## config.mk

```make
export PLATFORM = asap7
export DESIGN_NAME = seq_alu_flagged
export DESIGN_NICKNAME = d
export VERILOG_FILES = /design/src/rtl/seq_alu_flagged.sv
export SDC_FILE = /design/constraint.sdc
export NUM_CORES = 1
export LEC_CHECK = 0
export BUFFER_PORTS_ARGS = -buffer_cell BUFx2_ASAP7_75t_R
export CORE_ASPECT_RATIO = 0.5
export CORE_MARGIN = 0.75
export CORE_UTILIZATION = 45
export CORNER = TC
export DETAILED_ROUTE_END_ITERATION = 16
export PLACE_DENSITY = 0.66
export RECOVER_POWER = 25
export SYNTH_ARGS = -nofsm -noshare
export SYNTH_HDL_FRONTEND = slang
export SYNTH_SLANG_ARGS = --single-unit
```

## constraint.sdc

```tcl
# times in ps, capacitances in fF
create_clock -name clk -period 630 [get_ports clk]
set_input_delay 126 -clock clk [delete_from_list [all_inputs] [get_ports clk]]
set_output_delay 126 -clock clk [all_outputs]
set_load 2 [all_outputs]
```

## src/rtl/seq_alu_flagged.sv

```systemverilog
// Execute stage feeding the processor flags register: single-cycle ALU ops plus
// an iterative LSB-first shift-add multiply, with merged 5-bit flags {C,L,F,Z,N}.
module seq_alu_flagged #(
   parameter int WIDTH = 16,
   parameter int SHW   = $clog2(WIDTH)
) (
   input  logic             clk,
   input  logic             reset,
   input  logic             start,
   input  logic [3:0]       op,
   input  logic [WIDTH-1:0] a,
   input  logic [WIDTH-1:0] b,
   input  logic [4:0]       flags_in,
   output logic             busy,
   output logic             done,
   output logic [WIDTH-1:0] result,
   output logic             rd_we,
   output logic [4:0]       flags,
   output logic             flag_en
);

   localparam logic [3:0] OP_ADD = 4'd0;
   localparam logic [3:0] OP_SUB = 4'd1;
   localparam logic [3:0] OP_CMP = 4'd2;
   localparam logic [3:0] OP_AND = 4'd3;
   localparam logic [3:0] OP_OR  = 4'd4;
   localparam logic [3:0] OP_XOR = 4'd5;
   localparam logic [3:0] OP_MOV = 4'd6;
   localparam logic [3:0] OP_LSH = 4'd7;
   localparam logic [3:0] OP_MUL = 4'd8;

   localparam int FC = 4;
   localparam int FL = 3;
   localparam int FF = 2;
   localparam int FZ = 1;
   localparam int FN = 0;

   localparam int CW = $clog2(WIDTH + 1);
   localparam logic [SHW+1:0] WIDTH_M = (SHW+2)'(WIDTH);

   typedef enum logic [1:0] {S_IDLE, S_MUL, S_DONE} state_t;

   state_t               state;
   logic [CW-1:0]        cnt_p0;
   logic [2*WIDTH-1:0]   prod_p0;
   logic [WIDTH-1:0]     mcand_p0;
   logic [4:0]           flg_p0;

   logic signed [WIDTH-1:0] a_s;
   logic signed [WIDTH-1:0] b_s;
   logic [WIDTH:0]       sum_w;
   logic [WIDTH:0]       dif_w;
   logic [WIDTH-1:0]     alu_res;
   logic [4:0]           alu_flg;
   logic                 alu_we;
   logic                 alu_fen;
   logic [WIDTH:0]       mul_sum;
   logic [2*WIDTH-1:0]   mul_next;

   // Two's-complement shift amount: positive shifts left, negative shifts right;
   // any magnitude of WIDTH or more flushes the value to zero.
   function automatic logic [WIDTH-1:0] lsh(input logic [WIDTH-1:0] v,
                                            input logic signed [SHW:0] k);
      logic [SHW+1:0] mag;
      logic [WIDTH-1:0] r;
      if (k >= 0) mag = {1'b0, k};
      else        mag = -{k[SHW], k};
      if (mag >= WIDTH_M)  r = '0;
      else if (k >= 0)     r = v << mag;
      else                 r = v >> mag;
      return r;
   endfunction

   assign a_s   = a;
   assign b_s   = b;
   assign sum_w = {1'b0, a} + {1'b0, b};
   assign dif_w = {1'b0, a} - {1'b0, b};
   assign busy  = (state != S_IDLE);

   always_comb begin
      alu_res = result;
      alu_flg = flags_in;
      alu_we  = 1'b0;
      alu_fen = 1'b0;
      case (op)
         OP_ADD: begin
            alu_res     = sum_w[WIDTH-1:0];
            alu_flg[FC] = sum_w[WIDTH];
            alu_flg[FF] = (a[WIDTH-1] == b[WIDTH-1]) && (sum_w[WIDTH-1] != a[WIDTH-1]);
            alu_flg[FZ] = ~|sum_w[WIDTH-1:0];
            alu_flg[FN] = sum_w[WIDTH-1];
            alu_we      = 1'b1;
            alu_fen     = 1'b1;
         end
         OP_SUB: begin
            alu_res     = dif_w[WIDTH-1:0];
            alu_flg[FC] = dif_w[WIDTH];
            alu_flg[FF] = (a[WIDTH-1] != b[WIDTH-1]) && (dif_w[WIDTH-1] != a[WIDTH-1]);
            alu_flg[FZ] = ~|dif_w[WIDTH-1:0];
            alu_flg[FN] = dif_w[WIDTH-1];
            alu_we      = 1'b1;
            alu_fen     = 1'b1;
         end
         OP_CMP: begin
            alu_flg[FL] = (a < b);
            alu_flg[FN] = (a_s < b_s);
            alu_flg[FZ] = (a == b);
            alu_fen     = 1'b1;
         end
         OP_AND: begin alu_res = a & b; alu_we = 1'b1; end
         OP_OR:  begin alu_res = a | b; alu_we = 1'b1; end
         OP_XOR: begin alu_res = a ^ b; alu_we = 1'b1; end
         OP_MOV: begin alu_res = b;     alu_we = 1'b1; end
         OP_LSH: begin
            alu_res = lsh(a, $signed(b[SHW:0]));
            alu_we  = 1'b1;
         end
         default: ;
      endcase
   end

   // One shift-add step: conditionally add the multiplicand into the high half,
   // then shift the whole product right, consuming one multiplier bit.
   assign mul_sum  = {1'b0, prod_p0[2*WIDTH-1:WIDTH]} +
                     (prod_p0[0] ? {1'b0, mcand_p0} : '0);
   assign mul_next = {mul_sum, prod_p0[WIDTH-1:1]};

   always_ff @(posedge clk or posedge reset) begin
      if (reset) begin
         state    <= S_IDLE;
         done     <= 1'b0;
         rd_we    <= 1'b0;
         flag_en  <= 1'b0;
         result   <= '0;
         flags    <= '0;
         cnt_p0   <= '0;
         prod_p0  <= '0;
         mcand_p0 <= '0;
         flg_p0   <= '0;
      end else begin
         case (state)
            S_IDLE: begin
               if (start) begin
                  mcand_p0 <= a;
                  flg_p0   <= flags_in;
                  if (op == OP_MUL) begin
                     prod_p0 <= {{WIDTH{1'b0}}, b};
                     cnt_p0  <= CW'(WIDTH);
                     state   <= S_MUL;
                  end else begin
                     result  <= alu_res;
                     flags   <= alu_flg;
                     rd_we   <= alu_we;
                     flag_en <= alu_fen;
                     done    <= 1'b1;
                     state   <= S_DONE;
                  end
               end
            end
            S_MUL: begin
               prod_p0 <= mul_next;
               cnt_p0  <= cnt_p0 - CW'(1);
               if (cnt_p0 == CW'(1)) begin
                  result  <= mul_next[WIDTH-1:0];
                  flags   <= {|mul_next[2*WIDTH-1:WIDTH], flg_p0[FL], flg_p0[FF],
                              ~|mul_next[WIDTH-1:0], mul_next[WIDTH-1]};
                  rd_we   <= 1'b1;
                  flag_en <= 1'b1;
                  done    <= 1'b1;
                  state   <= S_DONE;
               end
            end
            S_DONE: begin
               done    <= 1'b0;
               rd_we   <= 1'b0;
               flag_en <= 1'b0;
               state   <= S_IDLE;
            end
            default: state <= S_IDLE;
         endcase
      end
   end

endmodule

```

==> flow_summary.yaml, run 1 <==
floorplan:
  coreArea_um2: 297
  die_area_um2: 356
  rows: 45
  die_h_um: 13.7
  ios: 69
  start_util: 0.453
  fp.dieW_um: 25.9
run:
  cap_violations: 1
placement:
  dp_slack_ps: 48.5
  portBuffers: 68
  post-place-cells: 1277
  placed_cell_area_um2: 140
  post-dp-hpwl_um: 2760
  gp_congestion: 0.642
critical_path:
  endpoint_kind: "register"
  reg2reg_slack_ps: 68
  crit_buf_inv: 0
  path_delay_family: "compound AO/OA/AOI/OAI gates"
  path_cells: "OR3x1 -> FAx1 -> FAx1 -> AOI221x1 -> AO221x1 -> AO32x1 -> NAND3x1 -> OAI22x1 -> AO32x1 -> OAI21x1 -> OA211x2 -> XNOR2x2 -> OA31x2"
  crit_start: "mcand_p0[0]"
  cp_slowest_cell: "DFFASRHQNx1"
  timing.rr.start: "mcand_p0[0]"
  cp.required_ps: 669
  worstSetupStartpointType: "register"
  worstSetupPathType: "reg2reg"
  cp.arrival_ps: 600
  path_max_fanout: 5
  critPathMaxStageDelay_ps: 77
clock_network:
  clkSlewWorstSetupHoldPaths_ps: 20
  clk_path_buf_depth: 2
  htreeDepth: 3
  hold_buffers: 0
  cts_made_buffers: 9
  clock-root-buffer: "BUFx8"
  cts_resized: 0
  clk_latency_ps: 57
  cts_sinks: 81
  post-cts-setup-buffers: 0
  cts_tree: "done"
cells_and_area:
  drive_above_1_share: 0.344
  layoutNonFillerInstCount: 1293
  area_growth_pct: 5.56
  final_core_utilization: 0.478
  nets: 1247
  mostFrequentLayoutCells: "AO21x1, INVx1, DFFASRHQNx1, TIEHIx1, NAND2x1"
  diodes: 0
  layout_commonest_cell: "AO21x1"
  design_area_um2: 142
sta:
  hold_viol: 0
  worst_slew_pin_slew_ps: 450
  rsz0062_at_grt: "false"
  finalMaxSlewViolations: 50
  period_needed_ps: 562
  slew_headroom: -0.406
  whs_ps: 56.6
  fin_ws_ps: 68.1
  timing.fmax_mhz: 1780
  fin_skew_ps: 4.14
  tns_ps: 0
  finalSetupViolations: 0
  final.period_utilization: 0.892
drt:
  wl_m4_um: 459
  wl_per_cell_um: 2.85
  drt-m2-wl_um: 1340
  totalWireLength_um: 3690
  wl_m3_um: 1800
  vias_per_cell: 8.95
  antenna_left: 0
  vias: 11600
  drc: 0
  drt_iter0_markers: 345
  dr.pass1.iters: 4
min_path:
  worstHoldStart: "done"
  hold_class: "reg2reg"
power_and_ir_drop:
  seqPwrFrac: 0.297
  power.density_nw_per_um2: 7080
  p_leak_nw: 97.9
  p_comb_frac: 0.581
  p_total_mw: 1.00
  netSwitchingFraction: 0.414
  vdd_ir_drop_max_v: 0.00226
  switching_power_mw: 0.416
  pwr-share-clk: 0.122
  intPower_mw: 0.588
yosys:
  yosysWarnings: 1
  synth_top_area_frac: 0.229
  synth_seq_area_share: 0.229
  netlist_area_um2: 134
  synthArstFlopShare: 1.00
  synth_area_leaders: "DFFASRHQNx1, AO21x1, XNOR2x2, NAND2x1, BUFx2"
  syn_avg_cell_area_um2: 0.120
  synth_largest_area_cell: "DFFASRHQNx1"
  ys.flop_type: "DFFASRHQNx1"
  ys_ff_latch: 81
  synthDistinctLibCells: 44
  synthCells: 1118
global_route:
  gr-usage-m3: 0.248
  use_m4: 0.0330
  gr-usage-all-layers: 0.123
  m2_usage: 0.295
  grt_pass1_wl_um: 5530
  top_usage_layer: "M2"
  grt_pass1_vias: 9928
  grt-ovfl-total: 0
  grt_max_degree: 68
outcome:
  violations: "capacitance limit, slew limit"
  status: "complete, but fails checks"
[area by class of cell]
type                            count  area [um^2]
Tie cell                           81         3.54
Inverter                           96         4.21
Clock inverter                      3        0.292
Tap cell                           90         2.62
Timing Repair Buffer               85         6.50
Sequential cell                    81         30.7
Multi-Input combinational cell    844         91.9
Fill cell                        1583          155
Clock buffer                       13         2.00
[final timing paths]
| check | endpoint | cells after the start |
|---|---|---|
| hold / removal | done | 1 |
| setup / recovery | flags[4] | 13 |
| setup reg to reg | flags[4] | 13 |
| min in group asynchronous | cnt_p0[1] | 2 |
| max in group asynchronous | mcand_p0[4] | 3 |
| hold reg to reg | done | 1 |
[sequential cells by signal (all words and copies together), names as in the netlist]
signal    flops
cnt_p0        5
done          1
flag_en       1
flags         5
flg_p0        2
mcand_p0     16
prod_p0      32
rd_we         1
result       16
state         2
[power groups by stage]
stage          logic [mW]  clock network [mW]  registers, mW
3_3_place_gp        0.573                   0          0.299
5_1_grt             0.607               0.129          0.302
2_1_floorplan       0.529                   0          0.278
4_1_cts             0.579               0.124          0.297
6_report            0.583               0.123          0.298
3_5_place_dp        0.577                   0          0.300
[Yosys cell counts, types with 3 or more instances]
cell type,n
OAI22x1,11
DFFASRHQNx1,81
OA21x2,60
AND2x2,51
AO211x2,3
NAND2x1,77
FAx1,5
AOI21x1,24
AND4x1,11
AO221x1,34
OA211x2,53
NAND3x1,3
XOR2x2,27
OA22x2,3
OR2x2,30
AO22x1,11
BUFx4f,3
BUFx2,87
OR5x1,4
MAJx2,29
OAI21x1,26
AND3x1,50
BUFx6f,4
NOR2x1,45
AO32x1,33
XNOR2x2,49
AND5x1,5
OR4x1,7
AO21x1,132
OR3x1,45
INVx1,95
XNOR2x1,3
[cell families (layout without fill, tap and decap cells)]
| logic type | Yosys count | in the layout | share of synthesized area |
|---|---|---|---|
| fa+ha+maj | 34 | 34 | 0.0359 |
| buf+inv | 192 | 197 | 0.0868 |
| other cells | 1 | 81 | 0.000326 |
| flops | 81 | 81 | 0.229 |
| xor+xnor | 79 | 79 | 0.0946 |
| compound gates | 400 | 400 | 0.331 |
| simple gates | 331 | 331 | 0.222 |
[layer usage]
metal  share of wire  up-vias
M2              0.36     6455
M4              0.12      117
M6                 0        0
M7                 0        -
M5             0.025        0
M1                 -     4049
M3              0.49      947
Note: power is estimated with default switching activity, not from simulation.
==> inputs of run 2 (changes only) <==
ABC_AREA = 1   (was unset)
PLACE_DENSITY = 0.65   (was 0.66)
==> flow_summary.yaml, run 2 <==
yosys:
  ys_ff_latch: 81
  synthArstFlopShare: 1.00
  syn_avg_cell_area_um2: 0.111
  ys.flop_type: "DFFASRHQNx1"
  synth_common_cells: "NOR2x1, INVx1, NAND2x1, AO21x1, AOI21x1"
  netlist_area_um2: 151
  synthDistinctLibCells: 46
  synthCells: 1362
  yosysMostFrequentCell: "NOR2x1"
  synth_largest_area_cell: "DFFASRHQNx1"
  yosysWarnings: 1
  synth_top_area_frac: 0.203
  synth_seq_area_share: 0.203
  synth_area_leaders: "DFFASRHQNx1, NOR2x1, NAND2x1, AOI21x1, OAI21x1"
critical_path:
  worstSetupStartpointType: "primary input"
  path_max_fanout: 20
  worstSetupPathType: "in2reg"
  cp.required_ps: 677
  cp.arrival_ps: 556
  endpoint_kind: "register"
clock_network:
  cts_made_buffers: 9
  cts_tree: "done"
  post-cts-setup-buffers: 0
  clk_path_buf_depth: 2
  cts_resized: 0
  hold_buffers: 0
  htreeDepth: 3
  clkSlewWorstSetupHoldPaths_ps: 16
  clk_latency_ps: 55
  cts_sinks: 81
  clock-root-buffer: "BUFx8"
cells_and_area:
  area_growth_pct: 6.11
  layoutNonFillerInstCount: 1579
  nets: 1505
  mostFrequentLayoutCells: "NOR2x1, INVx1, NAND2x1, AO21x1, AOI21x1"
  diodes: 0
  layout_commonest_cell: "NOR2x1"
  final_core_utilization: 0.488
  largest_reg_flops: 32
  regMostFlops: "prod_p0"
  drive_above_1_share: 0.205
  top_regs: "prod_p0 x32, mcand_p0 x16, result x16"
drt:
  drc: 0
  vias_per_cell: 7.90
  drt_iter0_markers: 335
  totalWireLength_um: 4020
  vias: 12500
  wl_per_cell_um: 2.55
  drt-m2-wl_um: 1520
  wl_m3_um: 1910
  antenna_left: 0
  wl_m4_um: 488
  dr.pass1.iters: 6
power_and_ir_drop:
  vdd_ir_drop_max_v: 0.00209
  p_total_mw: 0.893
  power.density_nw_per_um2: 5570
  p_leak_nw: 114
placement:
  dp_slack_ps: 72.1
  post-place-cells: 1563
  gp_congestion: 0.602
  portBuffers: 68
  post-dp-hpwl_um: 3210
floorplan:
  die_area_um2: 397
  ios: 69
  die_h_um: 14.5
  fp.dieW_um: 27.4
  start_util: 0.460
  rows: 47
  coreArea_um2: 329
global_route:
  grt_max_degree: 60
  grt_pass1_vias: 11000
  grt-ovfl-total: 0
  gr-usage-all-layers: 0.121
  grt_pass1_wl_um: 6100
outcome:
  status: "complete, but fails checks"
  violations: "capacitance limit, slew limit"
sta:
  tns_ps: 0
  rsz0062_at_grt: "false"
  hold_viol: 0
  worst_slew_pin_slew_ps: 506
  slew_headroom: -0.580
  finalSetupViolations: 0
  period_needed_ps: 509
  finalMaxSlewViolations: 59
  final.period_utilization: 0.808
  fin_skew_ps: 4.61
  fin_ws_ps: 121
  timing.fmax_mhz: 1970
min_path:
  hold_class: "reg2reg"
run:
  cap_violations: 1
[run 2: area by class of cell]
class | count | area [um^2]
Timing Repair Buffer | 81 | 6.15
Clock buffer | 14 | 2.54
Tap cell | 118 | 3.44
Inverter | 191 | 8.54
Tie cell | 81 | 3.54
Multi-Input combinational cell | 1011 | 105
Fill cell | 1789 | 168
Sequential cell | 81 | 30.7
Clock inverter | 2 | 0.175
[run 2: worst paths after layout]
path | startpoint | to | slack (ps) | cells after the start
max in group asynchronous | reset | prod_p0[31] | 235 | 3
setup / recovery | b[4] | result[15] | 121 | 17
hold reg to reg | flags[2] | flags[2] | 58 | 1
setup reg to reg | prod_p0[0] | flags[4] | 126 | 16
hold / removal | flags[2] | flags[2] | 58 | 1
min in group asynchronous | reset | result[6] | 210 | 2
[run 2: cell families (layout without fill, tap and decap cells)]
| family | Yosys count | in the layout | share of synthesized area |
|---|---|---|---|
| AO/OA/AOI/OAI | 449 | 449 | 0.327 |
| XOR/XNOR | 61 | 61 | 0.0648 |
| adder cells (fa/ha/maj) | 5 | 5 | 0.00675 |
| buffers and inverters | 269 | 288 | 0.0998 |
| flip-flops | 81 | 81 | 0.203 |
| other | 1 | 81 | 0.000289 |
| AND/OR/NAND/NOR | 496 | 496 | 0.298 |
[run 2: through the flow]
stage,cell area (um^2),hold slack (ps)
5_1_grt,161,60.4
4_1_cts,161,58.0
3_3_place_gp,158,58.2
3_5_place_dp,158,58.3
2_1_floorplan,155,55.8
6_report,161,58.5
[run 2: worst max-delay path, cell delays in order]
cell and delay (ps):
BUFx2 52, INVx2 48, NAND2x1 21, INVx1 16, AO21x1 29, NOR2x1 15, OAI21x1 20, AOI21x1 24
INVx1 18, AOI21x1 25, FAx1 45, AND2x2 29, INVx1 8, AND3x1 28, OAI21x1 14, OAI21x1 15
AOI21x1 12
[run 2: routing by layer]
metal | track usage | up-vias | share of wire
M1 | - | 4576 | -
M2 | 0.299 | 6837 | 0.38
M3 | 0.240 | 953 | 0.47
M4 | 0.0240 | 99 | 0.12
M5 | 0.0228 | 2 | 0.027
M6 | 0 | 0 | 0
M7 | 0 | - | 0
[run 2: power by group]
| part | internal (mW) | switching [mW] |
|---|---|---|
| logic | 0.200 | 0.302 |
| clock network | 0.0805 | 0.0562 |
| registers | 0.212 | 0.0429 |
| total | 0.493 | 0.401 |
==> inputs of run 3 (changes only) <==
PLACE_DENSITY = 0.63   (was 0.65)
clock period = 500 ps   (was 630 ps; I/O delays follow)
==> flow_summary.yaml, run 3 (synthesized netlist as in run 2, its figures left out) <==
outcome:
  status: "complete, but fails checks"
  violations: "slew limit"
global_route:
  use_m4: 0.0463
  grt_pass1_vias: 11200
  grt-ovfl-total: 0
  gr-usage-m3: 0.241
  gr-usage-all-layers: 0.125
  grt_max_degree: 51
  top_usage_layer: "M2"
  m2_usage: 0.294
  grt_pass1_wl_um: 6170
clock_network:
  cts_sinks: 81
  cts_resized: 0
  clk_latency_ps: 59
  clock-root-buffer: "BUFx8"
  hold_buffers: 0
  clk_path_buf_depth: 2
  clkSlewWorstSetupHoldPaths_ps: 20
  cts_tree: "done"
  cts_made_buffers: 9
  htreeDepth: 3
  post-cts-setup-buffers: 0
drt:
  drc: 0
  totalWireLength_um: 4120
  antenna_left: 0
  drt_iter0_markers: 312
  vias_per_cell: 7.88
  wl_per_cell_um: 2.57
  dr.pass1.iters: 4
  vias: 12600
critical_path:
  reg2reg_slack_ps: 58
  worstReg2RegEnd: "flags[4]"
  crit_start: "prod_p0[0]"
  cp.required_ps: 539
  worstSetupPathType: "reg2reg"
  endpoint: "flags[4]"
  endpoint_kind: "register"
  path_max_fanout: 10
  timing.rr.start: "prod_p0[0]"
  cp.arrival_ps: 481
  reg2regPathDepth: 13
  worstSetupStartpointType: "register"
placement:
  portBuffers: 68
  gp_congestion: 0.622
  post-place-cells: 1588
  post-dp-hpwl_um: 3380
cells_and_area:
  diodes: 0
  layoutNonFillerInstCount: 1604
  regMostFlops: "prod_p0"
  area_growth_pct: 7.43
  nets: 1530
  drive_above_1_share: 0.218
  final-seq-area_um2: 30.7
  multi_input_area_um2: 105
  fillers: 1834
  layout_commonest_cell: "NOR2x1"
  mostFrequentLayoutCells: "NOR2x1, INVx1, NAND2x1, AO21x1, AOI21x1"
  top_regs: "prod_p0 x32, mcand_p0 x16, result x16"
  largest_reg_flops: 32
sta:
  finalSetupViolations: 0
  period_needed_ps: 442
  hold_viol: 0
  fin_skew_ps: 4.98
  finalMaxSlewViolations: 42
  whs_ps: 57.8
  final.period_utilization: 0.885
  slew_headroom: -0.209
  timing.fmax_mhz: 2260
  rsz0062_at_grt: "false"
  tns_ps: 0
  worst_slew_pin_slew_ps: 387
run:
  cap_violations: 0
floorplan:
  ios: 69
  die_area_um2: 397
  coreArea_um2: 329
  fp.dieW_um: 27.4
  rows: 47
  start_util: 0.460
  die_h_um: 14.5
power_and_ir_drop:
  vdd_ir_drop_max_v: 0.00218
  power.density_nw_per_um2: 6840
  p_leak_nw: 116
min_path:
  hold_class: "reg2reg"
-- run 3: metrics by stage --
step	power, mW	instance area (um^2)	setup WS (ps)	utilization
2_1_floorplan	0.862	155	36.9	-
3_3_place_gp	0.954	160	24.2	0.487
3_5_place_dp	0.958	160	21.7	0.487
4_1_cts	1.11	163	54.8	0.494
5_1_grt	1.15	163	39.6	0.494
6_report	1.11	163	57.6	0.494
-- run 3: worst max-delay path, cell delays in order (launching register included) --
cell	delay [ps]
DFFASRHQNx1	71
BUFx3	40
NOR2x1	39
FAx1	45
INVx1	20
NAND3x1	27
OAI21x1	25
AOI21x1	32
XOR2x2	38
NAND3x1	16
NOR2x1	16
NAND3x1	18
NOR3x1	20
OAI21x1	16
-- run 3: worst min-delay path by stage --
stage,start,end,slack [ps],cells after the start
global route,prod_p0[22],prod_p0[22],60,1
finish,flags[2],flags[2],58,1
detailed placement,flags[2],flags[2],58,1
global placement,prod_p0[22],prod_p0[22],58,1
CTS,flags[2],flags[2],58,1
floorplan,flags[2],flags[2],56,1
-- run 3: layout make-up --
class,instances,area share
Tie cell,81,0.0218
Tap cell,118,0.0212
Sequential cell,81,0.189
Clock inverter,6,0.00511
Clock buffer,10,0.0101
Multi-Input combinational cell,1011,0.649
Timing Repair Buffer,106,0.0516
Inverter,191,0.0526
-- run 3: layer usage --
layer,routed length (um),up-vias
M7,0,-
M6,1,0
M5,114,2
M4,608,126
M3,1900,920
M2,1490,6959
M1,-,4625
-- run 3: where the power goes --
group	internal [mW]	total, mW	switching [mW]
clock	0.0708	0.153	0.0821
sequential	0.267	0.322	0.0546
combinational	0.256	0.637	0.380
